==> src/rtl/stack_pkg.sv <==
// Shared constants and command decode for the operand stack used by the
// multicycle stack CPU datapath.
package stack_pkg;

  localparam int STACK_WIDTH = 8;
  localparam int STACK_DEPTH = 16;

  typedef enum logic [2:0] {
    CMD_NOP,
    CMD_PUSH,
    CMD_POP,
    CMD_PEEK,
    CMD_REPLACE,
    CMD_PUSH_PEEK
  } cmd_e;

  // Pop dominates tos; Push combined with a read becomes a single compound command.
  function automatic cmd_e decodeCmd(input logic push, input logic pop, input logic peek);
    cmd_e cmd;
    if (push && pop)       cmd = CMD_REPLACE;
    else if (push && peek) cmd = CMD_PUSH_PEEK;
    else if (push)         cmd = CMD_PUSH;
    else if (pop)          cmd = CMD_POP;
    else if (peek)         cmd = CMD_PEEK;
    else                   cmd = CMD_NOP;
    return cmd;
  endfunction

endpackage

==> src/rtl/stack_ram.sv <==
// DEPTH x WIDTH register array: synchronous write, asynchronous read.
// Contents are deliberately not reset.
module stack_ram
  import stack_pkg::*;
#(
  parameter int WIDTH = STACK_WIDTH,
  parameter int DEPTH = STACK_DEPTH
) (
  input  logic                     clk,
  input  logic                     we,
  input  logic [$clog2(DEPTH)-1:0] waddr,
  input  logic [WIDTH-1:0]         wdata,
  input  logic [$clog2(DEPTH)-1:0] raddr,
  output logic [WIDTH-1:0]         rdata
);

  logic [WIDTH-1:0] r_mem [DEPTH];

  always_ff @(posedge clk) begin
    if (we) r_mem[waddr] <= wdata;
  end

  assign rdata = r_mem[raddr];

endmodule

==> src/rtl/stack_unit.sv <==
// Operand stack responding to the controller's Push / Pop / tos pulses.
// Holds the stack pointer, status/error flags and the registered read port.
module stack_unit
  import stack_pkg::*;
#(
  parameter int WIDTH = STACK_WIDTH,
  parameter int DEPTH = STACK_DEPTH
) (
  input  logic                   clk,
  input  logic                   rst,
  input  logic                   Push,
  input  logic                   Pop,
  input  logic                   tos,
  input  logic [WIDTH-1:0]       din,
  input  logic                   clr_err,
  output logic [WIDTH-1:0]       dout,
  output logic                   empty,
  output logic                   full,
  output logic [$clog2(DEPTH):0] count,
  output logic                   overflow,
  output logic                   underflow
);

  localparam int PTR_W = $clog2(DEPTH);

  // sp doubles as the entry count: it is one bit wider so DEPTH is representable.
  logic [PTR_W:0]   r_sp;
  logic [WIDTH-1:0] r_dout;
  logic             r_empty;
  logic             r_full;
  logic             r_overflow;
  logic             r_underflow;

  cmd_e             w_cmd;
  logic             w_we;
  logic [PTR_W-1:0] w_waddr;
  logic [PTR_W-1:0] w_freeAddr;
  logic [PTR_W-1:0] w_topAddr;
  logic [WIDTH-1:0] w_rdata;
  logic [PTR_W:0]   w_spNext;
  logic             w_loadDout;
  logic             w_ovfEv;
  logic             w_udfEv;

  assign w_freeAddr = r_sp[PTR_W-1:0];
  assign w_topAddr  = r_sp[PTR_W-1:0] - PTR_W'(1);

  stack_ram #(
    .WIDTH(WIDTH),
    .DEPTH(DEPTH)
  ) u_ram (
    .clk  (clk),
    .we   (w_we & ~rst),
    .waddr(w_waddr),
    .wdata(din),
    .raddr(w_topAddr),
    .rdata(w_rdata)
  );

  always_comb begin
    w_cmd      = decodeCmd(Push, Pop, tos);
    w_we       = 1'b0;
    w_waddr    = w_freeAddr;
    w_spNext   = r_sp;
    w_loadDout = 1'b0;
    w_ovfEv    = 1'b0;
    w_udfEv    = 1'b0;
    case (w_cmd)
      CMD_PUSH: begin
        if (!r_full) begin
          w_we     = 1'b1;
          w_spNext = r_sp + (PTR_W+1)'(1);
        end else begin
          w_ovfEv = 1'b1;
        end
      end
      CMD_POP: begin
        if (!r_empty) begin
          w_loadDout = 1'b1;
          w_spNext   = r_sp - (PTR_W+1)'(1);
        end else begin
          w_udfEv = 1'b1;
        end
      end
      CMD_PEEK: begin
        if (!r_empty) w_loadDout = 1'b1;
        else          w_udfEv    = 1'b1;
      end
      CMD_REPLACE: begin
        // On an empty stack the push half still lands in slot 0.
        w_we = 1'b1;
        if (!r_empty) begin
          w_loadDout = 1'b1;
          w_waddr    = w_topAddr;
        end else begin
          w_udfEv  = 1'b1;
          w_spNext = r_sp + (PTR_W+1)'(1);
        end
      end
      CMD_PUSH_PEEK: begin
        if (!r_empty) w_loadDout = 1'b1;
        else          w_udfEv    = 1'b1;
        if (!r_full) begin
          w_we     = 1'b1;
          w_spNext = r_sp + (PTR_W+1)'(1);
        end else begin
          w_ovfEv = 1'b1;
        end
      end
      default: ;
    endcase
  end

  // Error flags: a new event in the same cycle as clr_err keeps its flag set.
  always_ff @(posedge clk) begin
    if (rst) begin
      r_sp        <= '0;
      r_dout      <= '0;
      r_empty     <= 1'b1;
      r_full      <= 1'b0;
      r_overflow  <= 1'b0;
      r_underflow <= 1'b0;
    end else begin
      r_sp        <= w_spNext;
      r_empty     <= (w_spNext == '0);
      r_full      <= (w_spNext == (PTR_W+1)'(DEPTH));
      r_overflow  <= (r_overflow & ~clr_err) | w_ovfEv;
      r_underflow <= (r_underflow & ~clr_err) | w_udfEv;
      if (w_loadDout) r_dout <= w_rdata;
    end
  end

  assign dout      = r_dout;
  assign empty     = r_empty;
  assign full      = r_full;
  assign count     = r_sp;
  assign overflow  = r_overflow;
  assign underflow = r_underflow;

endmodule

==> config.mk <==
export PLATFORM = ihp-sg13g2
export DESIGN_NAME = stack_unit
export DESIGN_NICKNAME = d
export VERILOG_FILES = /design/src/rtl/stack_pkg.sv /design/src/rtl/stack_ram.sv /design/src/rtl/stack_unit.sv
export SDC_FILE = /design/constraint.sdc
export NUM_CORES = 1
export LEC_CHECK = 0
export ABC_AREA = 1
export BUFFER_PORTS_ARGS = -buffer_cell sg13g2_buf_2
export CORE_ASPECT_RATIO = 0.9
export CORE_MARGIN = 17
export CORE_UTILIZATION = 60
export DETAILED_ROUTE_END_ITERATION = 16
export GPL_TIMING_DRIVEN = 0
export PLACE_DENSITY = 0.84
export REMOVE_ABC_BUFFERS = 1
export SETUP_SLACK_MARGIN = 0.1
export SLEW_MARGIN = 20
export SYNTH_ARGS = -nofsm -noshare
export SYNTH_HDL_FRONTEND = slang
export SYNTH_HIERARCHICAL = 1
export SYNTH_SLANG_ARGS = --single-unit
export TNS_END_PERCENT = 100
==> constraint.sdc <==
create_clock -name clk -period 1.8 [get_ports clk]
set_input_delay 0.27 -clock clk [delete_from_list [all_inputs] [get_ports clk]]
set_output_delay 0.27 -clock clk [all_outputs]
set_load 0.02 [all_outputs]
# [Word-level counts from Yosys, hierarchy flattened]
# Memory sizes are Yosys's and may differ from the RTL's. A register that Yosys moved wholly into a read port is not among the register bits.
# Cells that the tools add are included.
[classes] addsub=3 eq_ne=6 muxes=21 n_bitwise=7 n_reduce_logical=5
[ops] operator="two-way mux 5 bit" count=3
[ops] operator="case mux 5 bit (3 select lines)" count=1
[ops] operator="two-way mux 1 bit" count=9
[ops] operator="two-way mux 4 bit" count=2
[ops] operator="equality test 3 x 2 -> 1 bit (second input constant)" count=2
[ops] operator="equality test 3 bit (second input constant)" count=2
[ops] operator="two-way mux 2 bit" count=3
[ops] operator="two-way mux 3 bit" count=2
[ops] operator="adder 5 x 1 -> 5 bit (second input constant)" count=1
[ops] operator="equality test 5 bit (second input constant)" count=1
[ops] operator="zero test 5 bit" count=1
[ops] operator="subtractor 5 x 1 -> 5 bit (second input constant)" count=1
[ops] operator="OR reduction 4 bit" count=1
[ops] operator="subtractor 4 x 1 -> 4 bit (second input constant)" count=1
[ops] operator="AND 1 bit" count=3
[ops] operator="equality test 3 x 1 -> 1 bit (second input constant)" count=1
[ops] operator="logical AND 1 bit" count=2
[ops] operator="NOT 1 bit" count=2
[ops] operator="OR 1 bit" count=2
[ops] operator="case mux 1 bit (2 select lines)" count=1
[ops] operator="OR reduction 2 bit" count=1
[word_totals] ff_bits=9 ramBits=128 input_bits=14 out_inout_bits=17 wordCells=48 memories=1
[mem_list] memory="u_ram.r_mem" words=16 width=8 read_ports=1 rd_ports_with_merged_regs=1 wr=1 line="stack_ram.sv:17" rtl="logic [WIDTH-1:0] r_mem [DEPTH];"

# [Longest topological paths before layout]
# Gate-level depths: netlist of the first run.
[logic_depth] ltp_word=11 ltp_mapped=14 ltp_nobuf=11

# [By module]
# The synthesis of the first run kept the hierarchy.
[by_module_without_submodules] module="stack_ram" n_inst=1 cells_per_inst=779 area_per_inst_um2=11784.5 seq_area_each_um2=6270.6
[by_module_without_submodules] module="stack_unit" n_inst=1 cells_per_inst=141 area_per_inst_um2=1935.9 seq_area_each_um2=832.8

# [Least setup slack after synthesis of the first run]
# No wires, ideal clock.
[synth_timing] path_type="reg2reg" start="register r_empty (netlist: empty)" end="memory u_ram/r_mem[9][2] in the netlist's numbering" setup_time_ns=0.126 arrival_time_ns=1.320 required_ns=1.674 setup_slack_ns=0.353 stages_incl_launch_ff=13 path_buffers=2 synth_period_minus_slack_ns=1.447 cell_sequence="dfrbpq_1 -> inv_4 -> nand3_1 -> inv_1 -> nand2_1 -> o21ai_1 -> inv_1 -> nor2_2 -> nor2b_1 -> buf_4 -> buf_8 -> nand2_1 -> o21ai_1"
[synth_via] elab_chain_cells=2
[synth_lines] item="start: declaration" line="stack_unit.sv:29" rtl="logic r_empty;"
[synth_lines] item="start signal: assignment" line="stack_unit.sv:125" rtl="r_empty <= (w_spNext == '0);"
[synth_lines] item="two-way mux 4 bit" line="stack_unit.sv:92" rtl="if (!r_empty) begin"
[synth_lines] item="two-way mux 4 bit" line="stack_unit.sv:68" rtl="case (w_cmd)"
[synth_lines] item="net w_waddr[3]" line="stack_unit.sv:36" rtl="logic [PTR_W-1:0] w_waddr;"
[synth_lines] item="end: declaration" line="stack_ram.sv:17"
# The timed path passes the listed nets, and every way through them passes these cells.

# [Worst setup path in the final report of the first run]
[layout_timing] start="register r_sp[0] (netlist: count[0])" end="memory u_ram/r_mem[13][7] in the netlist's numbering"
[layout_via] elab_chain_cells=3
[layout_lines] item="start: declaration" line="stack_unit.sv:27" rtl="logic [PTR_W:0] r_sp;"
[layout_lines] item="start signal: assignment" line="stack_unit.sv:124" rtl="r_sp <= w_spNext;"
[layout_lines] item="subtractor 4 x 1 -> 4 bit" line="stack_unit.sv:46" rtl="assign w_topAddr = r_sp[PTR_W-1:0] - PTR_W'(1);"
[layout_lines] item="net w_topAddr[3]" line="stack_unit.sv:38" rtl="logic [PTR_W-1:0] w_topAddr;"
[layout_lines] item="two-way mux 4 bit" line="stack_unit.sv:92"
[layout_lines] item="two-way mux 4 bit" line="stack_unit.sv:68"
[layout_lines] item="net w_waddr[3]" line="stack_unit.sv:36"
# The timed path passes the listed nets, and every way through them passes these cells.

==> results of run 1 <==
metal layers:
metal,track usage [%],vias up,share of wire [%]
Metal5,0,-,0.37
Metal4,0.284,21,12
Metal3,18.3,535,40
Metal2,30.9,3468,48
Metal1,-,3565,-
through the flow:
step                      hold WS [ns]  area [µm²]  instances
final                           0.0771       17700       1241
after global routing            0.0484       17700       1241
after CTS                       0.0586       17100       1213
after detailed placement         0.279       15000       1134
after global placement           0.275       14300       1038
after floorplan                  0.266       14100       1008
cell families (layout without fill, tap and decap cells):
logic type / Yosys count / in the layout / synth area share [%]
other: 2 / 145 / 0.106
AO/OA/AOI/OAI: 180 / 180 / 12.0
AND/OR/NAND/NOR: 450 / 450 / 26.9
XOR/XNOR: 6 / 6 / 0.635
flip-flops: 145 / 145 / 51.8
buffers and inverters: 137 / 315 / 8.66
cells in the final DEF, fill, tap and decap left out, drive strengths merged:
cell	instances
nor2	50
tiehi	145
nand2	251
nand3b	1
o21ai	126
nand3	85
xor2	1
nand2b	52
dfrbpq	145
and3	1
buf	218
xnor2	5
nor2b	5
a21oi	53
inv	97
nand4	1
a22oi	1
nor3	4
registers in the layout, summed over array words and instances, names as in the netlist:
name and cells:
full 1, count 5, empty 1, overflow 1
u_ram/r_mem 128, underflow 1, dout 8
cell type report:
type	count	area, µm²	share of cell area [%]
inverters	82	519	2.94
clock buffers	49	1500	8.52
flip-flops and latches	145	7110	40.3
tie cells	145	1050	5.96
multi-input cells	636	5470	31.0
repair buffers	169	1910	10.8
clock inverters	15	81.6	0.462
critical path, delay by kind of cell, from the launching register on:
kind	cells	cell delay (ns)
AOI/OAI and AO/OA	2	0.17
xor gates and xnor gates	1	0.25
and+or+nand+nor	5	0.40
DFF	1	0.20
buffers and inverters	6	0.61
power groups by stage:
stage	combinational, mW	clock, mW	sequential [mW]
after global routing	2.99	4.01	5.95
final	2.76	3.85	5.90
after CTS	2.37	3.83	5.87
after detailed placement	2.11	0	5.89
after floorplan	1.46	0	5.84
after global placement	2.00	0	5.86
final timing paths:
| check | to | slack [ns] | depth (start not counted) |
|---|---|---|---|
| hold reg to reg | u_ram/r_mem[6][3] | 0.29 | 2 |
| hold / removal | u_ram/r_mem[5][0] | 0.08 | 3 |
| setup / recovery | u_ram/r_mem[13][7] | 0.03 | 14 |
| setup reg to reg | u_ram/r_mem[13][7] | 0.03 | 14 |
cell usage after synthesis (all sizes together):
library cell / instances / share of area [%]
and3: 1 / 0.093
nand3b: 1 / 0.093
inv: 82 / 3.5
tiehi: 2 / 0.11
buf: 55 / 5.1
nor2b: 5 / 0.36
xnor2: 5 / 0.53
nor3: 4 / 0.42
nand2b: 52 / 3.4
xor2: 1 / 0.11
nor2: 50 / 3.0
dfrbpq: 145 / 52
a21oi: 53 / 3.5
nand4: 1 / 0.079
o21ai: 126 / 8.3
nand2: 251 / 14
nand3: 85 / 5.6
a22oi: 1 / 0.079
what timing repair did:
action                                  4_1_cts  5_1_grt
pin swaps                                    18       30
resized for setup                            85       63
setup buffers                                16       29
endpoints found under the setup margin      136      117
==> flow_summary.rst, run 1 <==
.. list-table::
   :header-rows: 1

   * - Metric
     - Value
   * - Clock transition at the registers of the reported paths
     - 0.03 ns
   * - Floorplan row count
     - 37
   * - Pins over their fanout limit
     - 1
   * - Run status
     - complete, but fails checks
   * - Total length of routed wires
     - 33400 µm
   * - Number of vias after detailed routing
     - 7589
   * - Fmax
     - 564 MHz
   * - Critical path class
     - flip-flop to flip-flop
   * - Clock tree from TritonCTS
     - built
   * - Via count of the first global-routing pass
     - 6860
   * - Int Pwr
     - 9.43 mW
   * - Final Hold Fails
     - 0
   * - Detail-routed via count per cell
     - 6.12
   * - Worst hold path type
     - primary input to flip-flop
   * - Seq/Total Area, Yosys
     - 51.8%
   * - Sequential power share
     - 47.2%
   * - Register bit total from synthesis
     - 145
   * - Dominant cell type by count on the critical path
     - buf_8
   * - Global Route Usage Sum
     - 12.0%
   * - Sum Neg Setup Slack
     - 0 ns
   * - Slowest-stage cell, CP
     - xnor2_1
   * - Cell at the root of the clock tree
     - buf_8
   * - Count of buffers inserted at the top-level ports
     - 30
   * - Final core utilization
     - 79.5%
   * - Effective utilization at floorplan
     - 61.7%
   * - Worst-skew pair later-pin latency
     - 0.37 ns
   * - Number of routed nets with antenna violations
     - 0
   * - Final cycle utilization of the critical path
     - 98.5%
   * - Peak fanout along the critical path
     - 8
   * - Violated checks
     - max-fanout violations
   * - Pre-antenna DRT Iters
     - 5
   * - Wire length the detailed router placed on Metal2
     - 16000 µm
   * - Clock skew after layout
     - 0.0118 ns
   * - Drt initial violations
     - 663
   * - Pwr per Cell Area
     - 709 mW/mm²
   * - Routed wl Metal4
     - 3890 µm
   * - Worst setup path startpoint
     - count[0]
   * - Highest ir drop seen on vdd
     - 10.4 mV
   * - Final max-slew violation count
     - 0
   * - LEAKAGE
     - 443 nW
   * - Period minus WS final
     - 1.77 ns
   * - Total number of tap cells
     - 0
   * - Number of nets in the layout
     - 1242
   * - Clock buffer count from CTS
     - 49
   * - Required time of the worst setup path
     - 2.03 ns
   * - Die width
     - 193 µm
   * - Startpoint types
     - flip-flop
   * - Remaining Overflow, GRT
     - 0
   * - Worst endpoint data arrival time
     - 2.00 ns
   * - DR WL Metal3
     - 13400 µm
   * - Startpoint of the tightest hold check path
     - din[0]
   * - Number of standard cells after synthesis
     - 920
   * - Area Overhead vs Synth
     - 28.7%
   * - Synthesized area per cell
     - 14.9 µm²
   * - Die Y
     - 177 µm
   * - Post-DP HPWL
     - 21200 µm
   * - Final-layout fill cell count
     - 791
   * - Antenna cell count
     - 0
   * - Area of the placeable core
     - 0.0222 mm²
   * - Routability congestion estimate
     - 0.459
   * - Cells along the critical path
     - buf_8 -> nor3_2 -> xnor2_1 -> buf_8 -> nand2_1 -> o21ai_1 -> buf_1 -> nand2_2 -> nor2_2 -> buf_2 -> buf_8 -> buf_8 -> nor2_1 -> a21oi_1
   * - Crit path capture type
     - flip-flop
   * - Initial antenna violation count
     - 0
   * - First-pass GRT wire length
     - 47100 µm
   * - Cts-stage hold buffer count
     - 0
   * - Pre-CTS setup slack
     - -0.757 ns
   * - Final setup fails
     - 0
   * - Routed WL per cell
     - 26.9 µm
   * - Clock Power Share
     - 30.7%
   * - Setup repair after global routing missed its margin
     - true
   * - Layout cell share with drive strength beyond 1
     - 17.5%
   * - Share of total power consumed by net switching
     - 24.7%
   * - Sw power
     - 3.09 mW
   * - DRC violation count after routing
     - 0
   * - Final critical-path setup slack
     - 0.0270 ns
   * - Number of synthesis warnings
     - 4
   * - Pin count of the biggest net entering global routing
     - 17
   * - Slowest cell delay on critical path
     - 0.25 ns
   * - Buffers from clock root to sink, at most
     - 3
   * - I/O pin total
     - 31
   * - Combinational share of power
     - 22.1%
   * - Post-Syn Area
     - 0.0137 mm²
   * - Overall power of the completed layout
     - 12.5 mW
   * - Count of different cell masters after synthesis
     - 29
   * - Worst slew margin
     - 89.5%
   * - Count of max-cap constraint violations
     - 0
   * - CTS H-Tree Depth
     - 5
   * - TritonCTS sink count
     - 145
   * - Reg-to-Reg Start
     - count[0]
   * - Worst slew pin tran
     - 0.264 ns
   * - Floorplan die area
     - 0.0343 mm²
Note: power is estimated with default switching activity, not from simulation.
==> inputs of run 2 (changes only) <==
==> constraint.sdc (replaced) <==
create_clock -name clk -period 2.15 [get_ports clk]
set_input_delay 0.3225 -clock clk [delete_from_list [all_inputs] [get_ports clk]]
set_output_delay 0.3225 -clock clk [all_outputs]
set_load 0.02 [all_outputs]
==> run 2 against run 1 <==
  * The run still ends with max-fanout violations unresolved
  * Hold slack improved by 0.054 ns
  * Flip-flop and latch count did not move
  * Via count decreased by 7.5%
  * Worst setup slack gained 0.18 ns
  * Die area stayed put
  * Critical endpoint is now dout[7]
  * Wire length is 12% lower
  * Clock skew shrank 0.00076 ns
  * Core utilization decreased by 4.2 points
  * Register-to-register slack gained 0.18 ns
  * Largest cell class unchanged
==> flow_summary.rst, run 2 (synthesis results as in run 1) <==
.. list-table::
   :header-rows: 1

   * - Metric
     - Value
   * - Run status
     - complete, but fails checks
   * - Violated checks
     - max-fanout violations
   * - Detail-routed via count per cell
     - 5.86
   * - Floorplan row count
     - 37
   * - Pins over their fanout limit
     - 1
   * - Critical R2R Capture
     - dout[7]
   * - Final setup fails
     - 0
   * - Final core utilization
     - 75.3%
   * - Required time of the worst setup path
     - 2.40 ns
   * - Die width
     - 193 µm
   * - Worst-skew pair later-pin latency
     - 0.37 ns
   * - Floorplan die area
     - 0.0343 mm²
   * - DRC violation count after routing
     - 0
   * - Peak fanout along the critical path
     - 8
   * - Clock tree from TritonCTS
     - built
   * - Clock buffer count from CTS
     - 49
   * - Pwr per Cell Area
     - 599 mW/mm²
   * - Antenna cell count
     - 0
   * - Routed WL per cell
     - 24.5 µm
   * - Final max-slew violation count
     - 0
   * - Remaining Overflow, GRT
     - 0
   * - Count of max-cap constraint violations
     - 0
   * - Layout cell share with drive strength beyond 1
     - 13.0%
   * - Sum Neg Setup Slack
     - 0 ns
   * - I/O pin total
     - 31
   * - Multi-input gate area in the final layout
     - 0.00542 mm²
   * - Effective utilization at floorplan
     - 61.7%
   * - Post-DP HPWL
     - 21200 µm
   * - Count of buffers inserted at the top-level ports
     - 30
   * - Total number of tap cells
     - 0
   * - Via count of the first global-routing pass
     - 6720
   * - Crit path capture type
     - flip-flop
   * - Worst setup path startpoint
     - count[0]
   * - Pin count of the biggest net entering global routing
     - 17
   * - First-pass GRT wire length
     - 45500 µm
   * - Buffers from clock root to sink, at most
     - 3
   * - Commonest cells after routing, fill and taps aside
     - 230 x nand2_1, 145 x dfrbpq_1, 145 x tiehi, 126 x o21ai_1, 87 x inv_1
   * - Depth of the worst register-to-register path
     - 16
   * - Number of vias after detailed routing
     - 7018
   * - Total length of routed wires
     - 29400 µm
   * - Hold slack final
     - 0.131 ns
   * - Period minus WS final
     - 1.94 ns
   * - Overall power of the completed layout
     - 10.0 mW
   * - Cts-stage hold buffer count
     - 0
   * - Global Route Usage Sum
     - 11.6%
   * - Setup repair after global routing missed its margin
     - false
   * - Drt initial violations
     - 517
   * - Storage cell area
     - 0.00710 mm²
   * - Clock transition at the registers of the reported paths
     - 0.03 ns
   * - Post-route design area
     - 0.0167 mm²
   * - Worst slew pin tran
     - 0.296 ns
   * - Area of the placeable core
     - 0.0222 mm²
   * - Instance area after placement
     - 0.0150 mm²
   * - Flip-flop count of the largest register, all copies and words added
     - 128
   * - Pre-antenna DRT Iters
     - 5
   * - Final Hold Fails
     - 0
   * - Highest ir drop seen on vdd
     - 11.7 mV
   * - Worst slew margin
     - 88.2%
   * - LEAKAGE
     - 458 nW
   * - Cell at the root of the clock tree
     - buf_8
   * - Number of nets in the layout
     - 1199
   * - Critical path class
     - flip-flop to flip-flop
   * - Slack of the worst reg-to-reg path
     - 0.21 ns
   * - Fmax
     - 515 MHz
   * - Reg-to-Reg Start
     - count[0]
   * - Initial antenna violation count
     - 0
   * - Number of routed nets with antenna violations
     - 0
   * - Worst hold path type
     - primary input to flip-flop
   * - TritonCTS sink count
     - 145
   * - Final-layout fill cell count
     - 962
   * - Die Y
     - 177 µm
   * - Area Overhead vs Synth
     - 21.9%
   * - End point of the critical path
     - dout[7]
   * - Worst endpoint data arrival time
     - 2.19 ns
   * - Most common cell after layout, fill and taps aside
     - nand2_1
   * - Startpoint types
     - flip-flop
   * - Clock skew after layout
     - 0.0110 ns
   * - Routability congestion estimate
     - 0.459
   * - CTS H-Tree Depth
     - 5
   * - Register ranked first by flip-flop count
     - u_ram/r_mem
   * - Final cycle utilization of the critical path
     - 90.3%
==> run 2: cell types whose count changed in the layout (fill, tap and decap cells not counted), moves of 5 or more <==
cell,previous run,this run
buf_2,57,49
nand2_2,29,21
buf_4,16,10
buf_1,74,67
buf_8,50,33
nor2_2,17,12
nand2_1,222,230
inv_1,82,87
buf_16,21,16
inv_2,9,4
nor2_1,33,38
==> run 2: power by group <==
group / internal [mW] / switching, mW
Combinational: 0.728 / 1.16
Clock: 2.22 / 0.979
Sequential: 4.67 / 0.246
==> run 2: worst min path at each step <==
stage	startpoint	depth (start not counted)	slack, ns	to
floorplan	u_ram/r_mem[0][0]	2	0.27	u_ram/r_mem[0][0]
CTS	din[0]	3	0.11	u_ram/r_mem[5][0]
global placement	u_ram/r_mem[6][2]	2	0.28	u_ram/r_mem[6][2]
detailed placement	u_ram/r_mem[3][2]	2	0.28	u_ram/r_mem[3][2]
finish	din[0]	3	0.13	u_ram/r_mem[5][0]
global route	din[0]	3	0.1	u_ram/r_mem[5][0]
==> run 2: layer usage <==
| metal | up-vias | global-route usage, % | wire length [µm] |
|---|---|---|---|
| Metal1 | 3474 | - | - |
| Metal4 | 10 | 0.168 | 2270 |
| Metal5 | - | 0 | 43 |
| Metal3 | 367 | 18.2 | 12700 |
| Metal2 | 3167 | 29.2 | 14300 |
==> run 2: through the flow <==
| stage | instances | worst slack [ns] |
|---|---|---|
| finish | 1198 | 0.208 |
| global route | 1198 | 0.103 |
| CTS | 1197 | 0.0973 |
| detailed placement | 1134 | -0.407 |
| global placement | 1038 | -2.71 |
| floorplan | 1008 | -0.988 |
==> run 2: critical path, cell delays in order, from the launching register on <==
cell	delay, ns
dfrbpq_1	0.20
buf_4	0.14
nor2_2	0.06
xnor2_1	0.14
buf_2	0.13
buf_2	0.11
buf_4	0.11
inv_4	0.06
buf_4	0.13
buf_4	0.13
nand2b_1	0.08
nand3_1	0.06
nand3_1	0.15
nand3_1	0.08
nand2_1	0.07
o21ai_1	0.11
a21oi_1	0.06
==> run 2: final cells by class <==
cell class | count | area share [%]
clock buffer | 49 | 9.00
clock inverter | 15 | 0.488
inverter | 82 | 2.91
multi-input combinational | 636 | 32.4
sequential | 145 | 42.5
tie | 145 | 6.29
timing repair buffer | 126 | 6.43
==> run 2: repair_timing <==
action,4_1_cts,5_1_grt
pin swaps,0,6
setup buffers,0,1
endpoints found under the hold margin,0,0
gates resized for setup,19,21
cloned,0,0
endpoints found under the setup margin,48,57
==> inputs of run 3 (changes only) <==
--- a/config.mk
+++ b/config.mk
@@ -12,7 +12,7 @@
 export CORE_UTILIZATION = 60
 export DETAILED_ROUTE_END_ITERATION = 16
 export GPL_TIMING_DRIVEN = 0
-export PLACE_DENSITY = 0.84
+export PLACE_DENSITY = 0.77
 export REMOVE_ABC_BUFFERS = 1
 export SETUP_SLACK_MARGIN = 0.1
 export SLEW_MARGIN = 20
==> run 3 against run 2 <==
  * The run still ends with max-fanout violations unresolved
  * Register-to-register slack barely moved
  * Flip-flop and latch count did not move
  * Worst setup slack improved by 0.0087 ns
  * Clock power barely moved
  * Combinational power barely moved
  * Global-route usage fell by 0.14 points
  * Power barely moved
  * Fmax rose by 0.45%
  * Wire length fell by 0.65%
==> flow_summary.rst, run 3 (synthesis results as in run 1) <==
.. list-table::
   :header-rows: 1

   * - Metric
     - Value
   * - Run status
     - complete, but fails checks
   * - Violated checks
     - max-fanout violations
   * - Peak fanout along the critical path
     - 8
   * - TritonCTS sink count
     - 145
   * - Final-layout fill cell count
     - 1029
   * - Number of nets in the layout
     - 1202
   * - LEAKAGE
     - 443 nW
   * - Clock tree from TritonCTS
     - built
   * - Floorplan die area
     - 0.0343 mm²
   * - Effective utilization at floorplan
     - 61.7%
   * - Reg-to-Reg Start
     - count[0]
   * - Worst slew pin tran
     - 0.299 ns
   * - Most common cell after layout, fill and taps aside
     - nand2_1
   * - Global Route Usage Sum
     - 11.5%
   * - Global-route Metal4 utilization
     - 0.0516%
   * - Floorplan row count
     - 37
   * - Detail-routed via count per cell
     - 5.59
   * - Clock skew after layout
     - 0.00981 ns
   * - Layout cell share with drive strength beyond 1
     - 12.6%
   * - Required time of the worst setup path
     - 2.38 ns
   * - I/O pin total
     - 31
   * - Cells along the critical path
     - buf_4 -> nor2_2 -> xnor2_1 -> buf_4 -> buf_2 -> nand2_1 -> o21ai_1 -> nand2_1 -> nor2_2 -> buf_2 -> buf_1 -> nor2_1 -> a21oi_1
   * - Worst hold stages
     - 3
   * - Metal3 track utilization from global routing
     - 17.9%
   * - Cell at the root of the clock tree
     - buf_8
   * - Total number of tap cells
     - 0
   * - Period minus WS final
     - 1.93 ns
   * - Area of the placeable core
     - 0.0222 mm²
   * - Slack of the worst reg-to-reg path
     - 0.22 ns
   * - Drt initial violations
     - 440
   * - Worst hold path type
     - primary input to flip-flop
   * - Pre-antenna DRT Iters
     - 5
   * - Clock buffer count from CTS
     - 49
   * - Slowest-stage cell, CP
     - buf_1
   * - Area Overhead vs Synth
     - 21.9%
   * - Pins over their fanout limit
     - 1
   * - First-pass GRT wire length
     - 44700 µm
   * - Total length of routed wires
     - 29200 µm
   * - Final cycle utilization of the critical path
     - 89.9%
   * - Flip-flop count of the largest register, all copies and words added
     - 128
   * - Worst hold path endpoint
     - u_ram/r_mem[5][7]
   * - Final Hold Fails
     - 0
   * - Number of routed nets with antenna violations
     - 0
   * - Pin count of the biggest net entering global routing
     - 17
   * - Antenna cell count
     - 0
   * - Final setup fails
     - 0
   * - CTS H-Tree Depth
     - 5
   * - Commonest cells after routing, fill and taps aside
     - 231 x nand2_1, 145 x dfrbpq_1, 145 x tiehi, 126 x o21ai_1, 87 x inv_1
   * - Post-DP HPWL
     - 21300 µm
   * - Worst-skew pair later-pin latency
     - 0.37 ns
   * - Final max-slew violation count
     - 0
   * - Number of vias after detailed routing
     - 6717
   * - Critical path class
     - flip-flop to flip-flop
   * - Critical R2R Capture
     - u_ram/r_mem[13][0]
   * - DRC violation count after routing
     - 0
   * - Initial antenna violation count
     - 0
   * - Count of max-cap constraint violations
     - 0
   * - Crit path capture type
     - flip-flop
   * - Count of buffers inserted at the top-level ports
     - 30
   * - Startpoint of the tightest hold check path
     - din[7]
   * - Worst slew margin
     - 88.1%
   * - Routed WL per cell
     - 24.3 µm
   * - Die width
     - 193 µm
   * - Fmax
     - 517 MHz
   * - Cts-stage hold buffer count
     - 0
   * - Gate family responsible for the most delay along the worst path
     - buffers and inverters
   * - Buffers from clock root to sink, at most
     - 3
   * - Highest ir drop seen on vdd
     - 9.21 mV
   * - Sum of buffers and inverters on the critical path
     - 5
   * - Setup repair after global routing missed its margin
     - false
   * - Routability congestion estimate
     - 0.447
   * - Die Y
     - 177 µm
   * - Startpoint types
     - flip-flop
   * - Remaining Overflow, GRT
     - 0
   * - Worst endpoint data arrival time
     - 2.17 ns
   * - Hold slack final
     - 0.127 ns
   * - Via count of the first global-routing pass
     - 6445
   * - Depth of the worst register-to-register path
     - 13
   * - Highest-utilization routing layer at the global route stage
     - Metal2
   * - Register ranked first by flip-flop count
     - u_ram/r_mem
   * - Overall power of the completed layout
     - 10.0 mW
   * - Slowest cell delay on critical path
     - 0.21 ns
   * - Clock transition at the registers of the reported paths
     - 0.03 ns
   * - Global-route Metal2 utilization
     - 29.0%
   * - Pwr per Cell Area
     - 598 mW/mm²
## run 3: cell types whose count changed in the layout (fill, tap and decap cells not counted), sizes merged
cell	change
buf	+3
## run 3: worst max-delay path by stage
stage / start / to / slack, ns / cells after the start
detailed placement: count[0] / dout[2] / -0.40 / 17
global placement: count[0] / dout[0] / -2.76 / 11
CTS: count[0] / dout[2] / 0.11 / 16
floorplan: count[0] / dout[0] / -0.99 / 11
finish: count[0] / u_ram/r_mem[13][0] / 0.22 / 13
global route: count[0] / u_ram/r_mem[5][2] / 0.09 / 13
## run 3: final cells by class
type                            count  area, µm²  area share (%)
Sequential cell                   145       7100            42.5
Multi-Input combinational cell    636       5410            32.4
Clock buffer                       49       1500            8.99
Timing Repair Buffer              129       1090            6.51
Tie cell                          145       1050            6.29
Inverter                           82        486            2.91
Clock inverter                     15       81.6           0.488
## run 3: power by group
group / internal (mW) / switching, mW
logic: 0.730 / 1.16
registers: 4.67 / 0.236
clock network: 2.22 / 0.985
## run 3: routing by layer
layer   share of wire, %  routed length [µm]
Metal3                43               12500
Metal5              0.29                  84
Metal4               5.2                1520
Metal2                52               15000
## run 3: what timing repair did
action | CTS | global route
setup buffers | 0 | 2
endpoints found under the setup margin | 41 | 57
pin swaps | 1 | 4
gates resized for setup | 18 | 16
## run 3: worst reg2reg max path, stage by stage, from the launching register on
cell	delay [ns]
dfrbpq_1	0.19
buf_4	0.12
nor2_2	0.10
xnor2_1	0.11
buf_4	0.13
buf_2	0.12
nand2_1	0.06
o21ai_1	0.12
nand2_1	0.14
nor2_2	0.15
buf_2	0.19
buf_1	0.21
nor2_1	0.07
a21oi_1	0.08
## run 3: stage by stage
step                      instance area [µm²]  util, %  setup WS, ns  setup TNS, ns  instances
after floorplan                         14100        -        -0.988         -95.58       1008
after global placement                  14300     64.5         -2.76        -265.55       1038
after detailed placement                15000     67.7        -0.397          -2.93       1136
after CTS                               16700     75.0         0.110              0       1199
after global routing                    16700     75.3        0.0867              0       1201
final                                   16700     75.3         0.217              0       1201
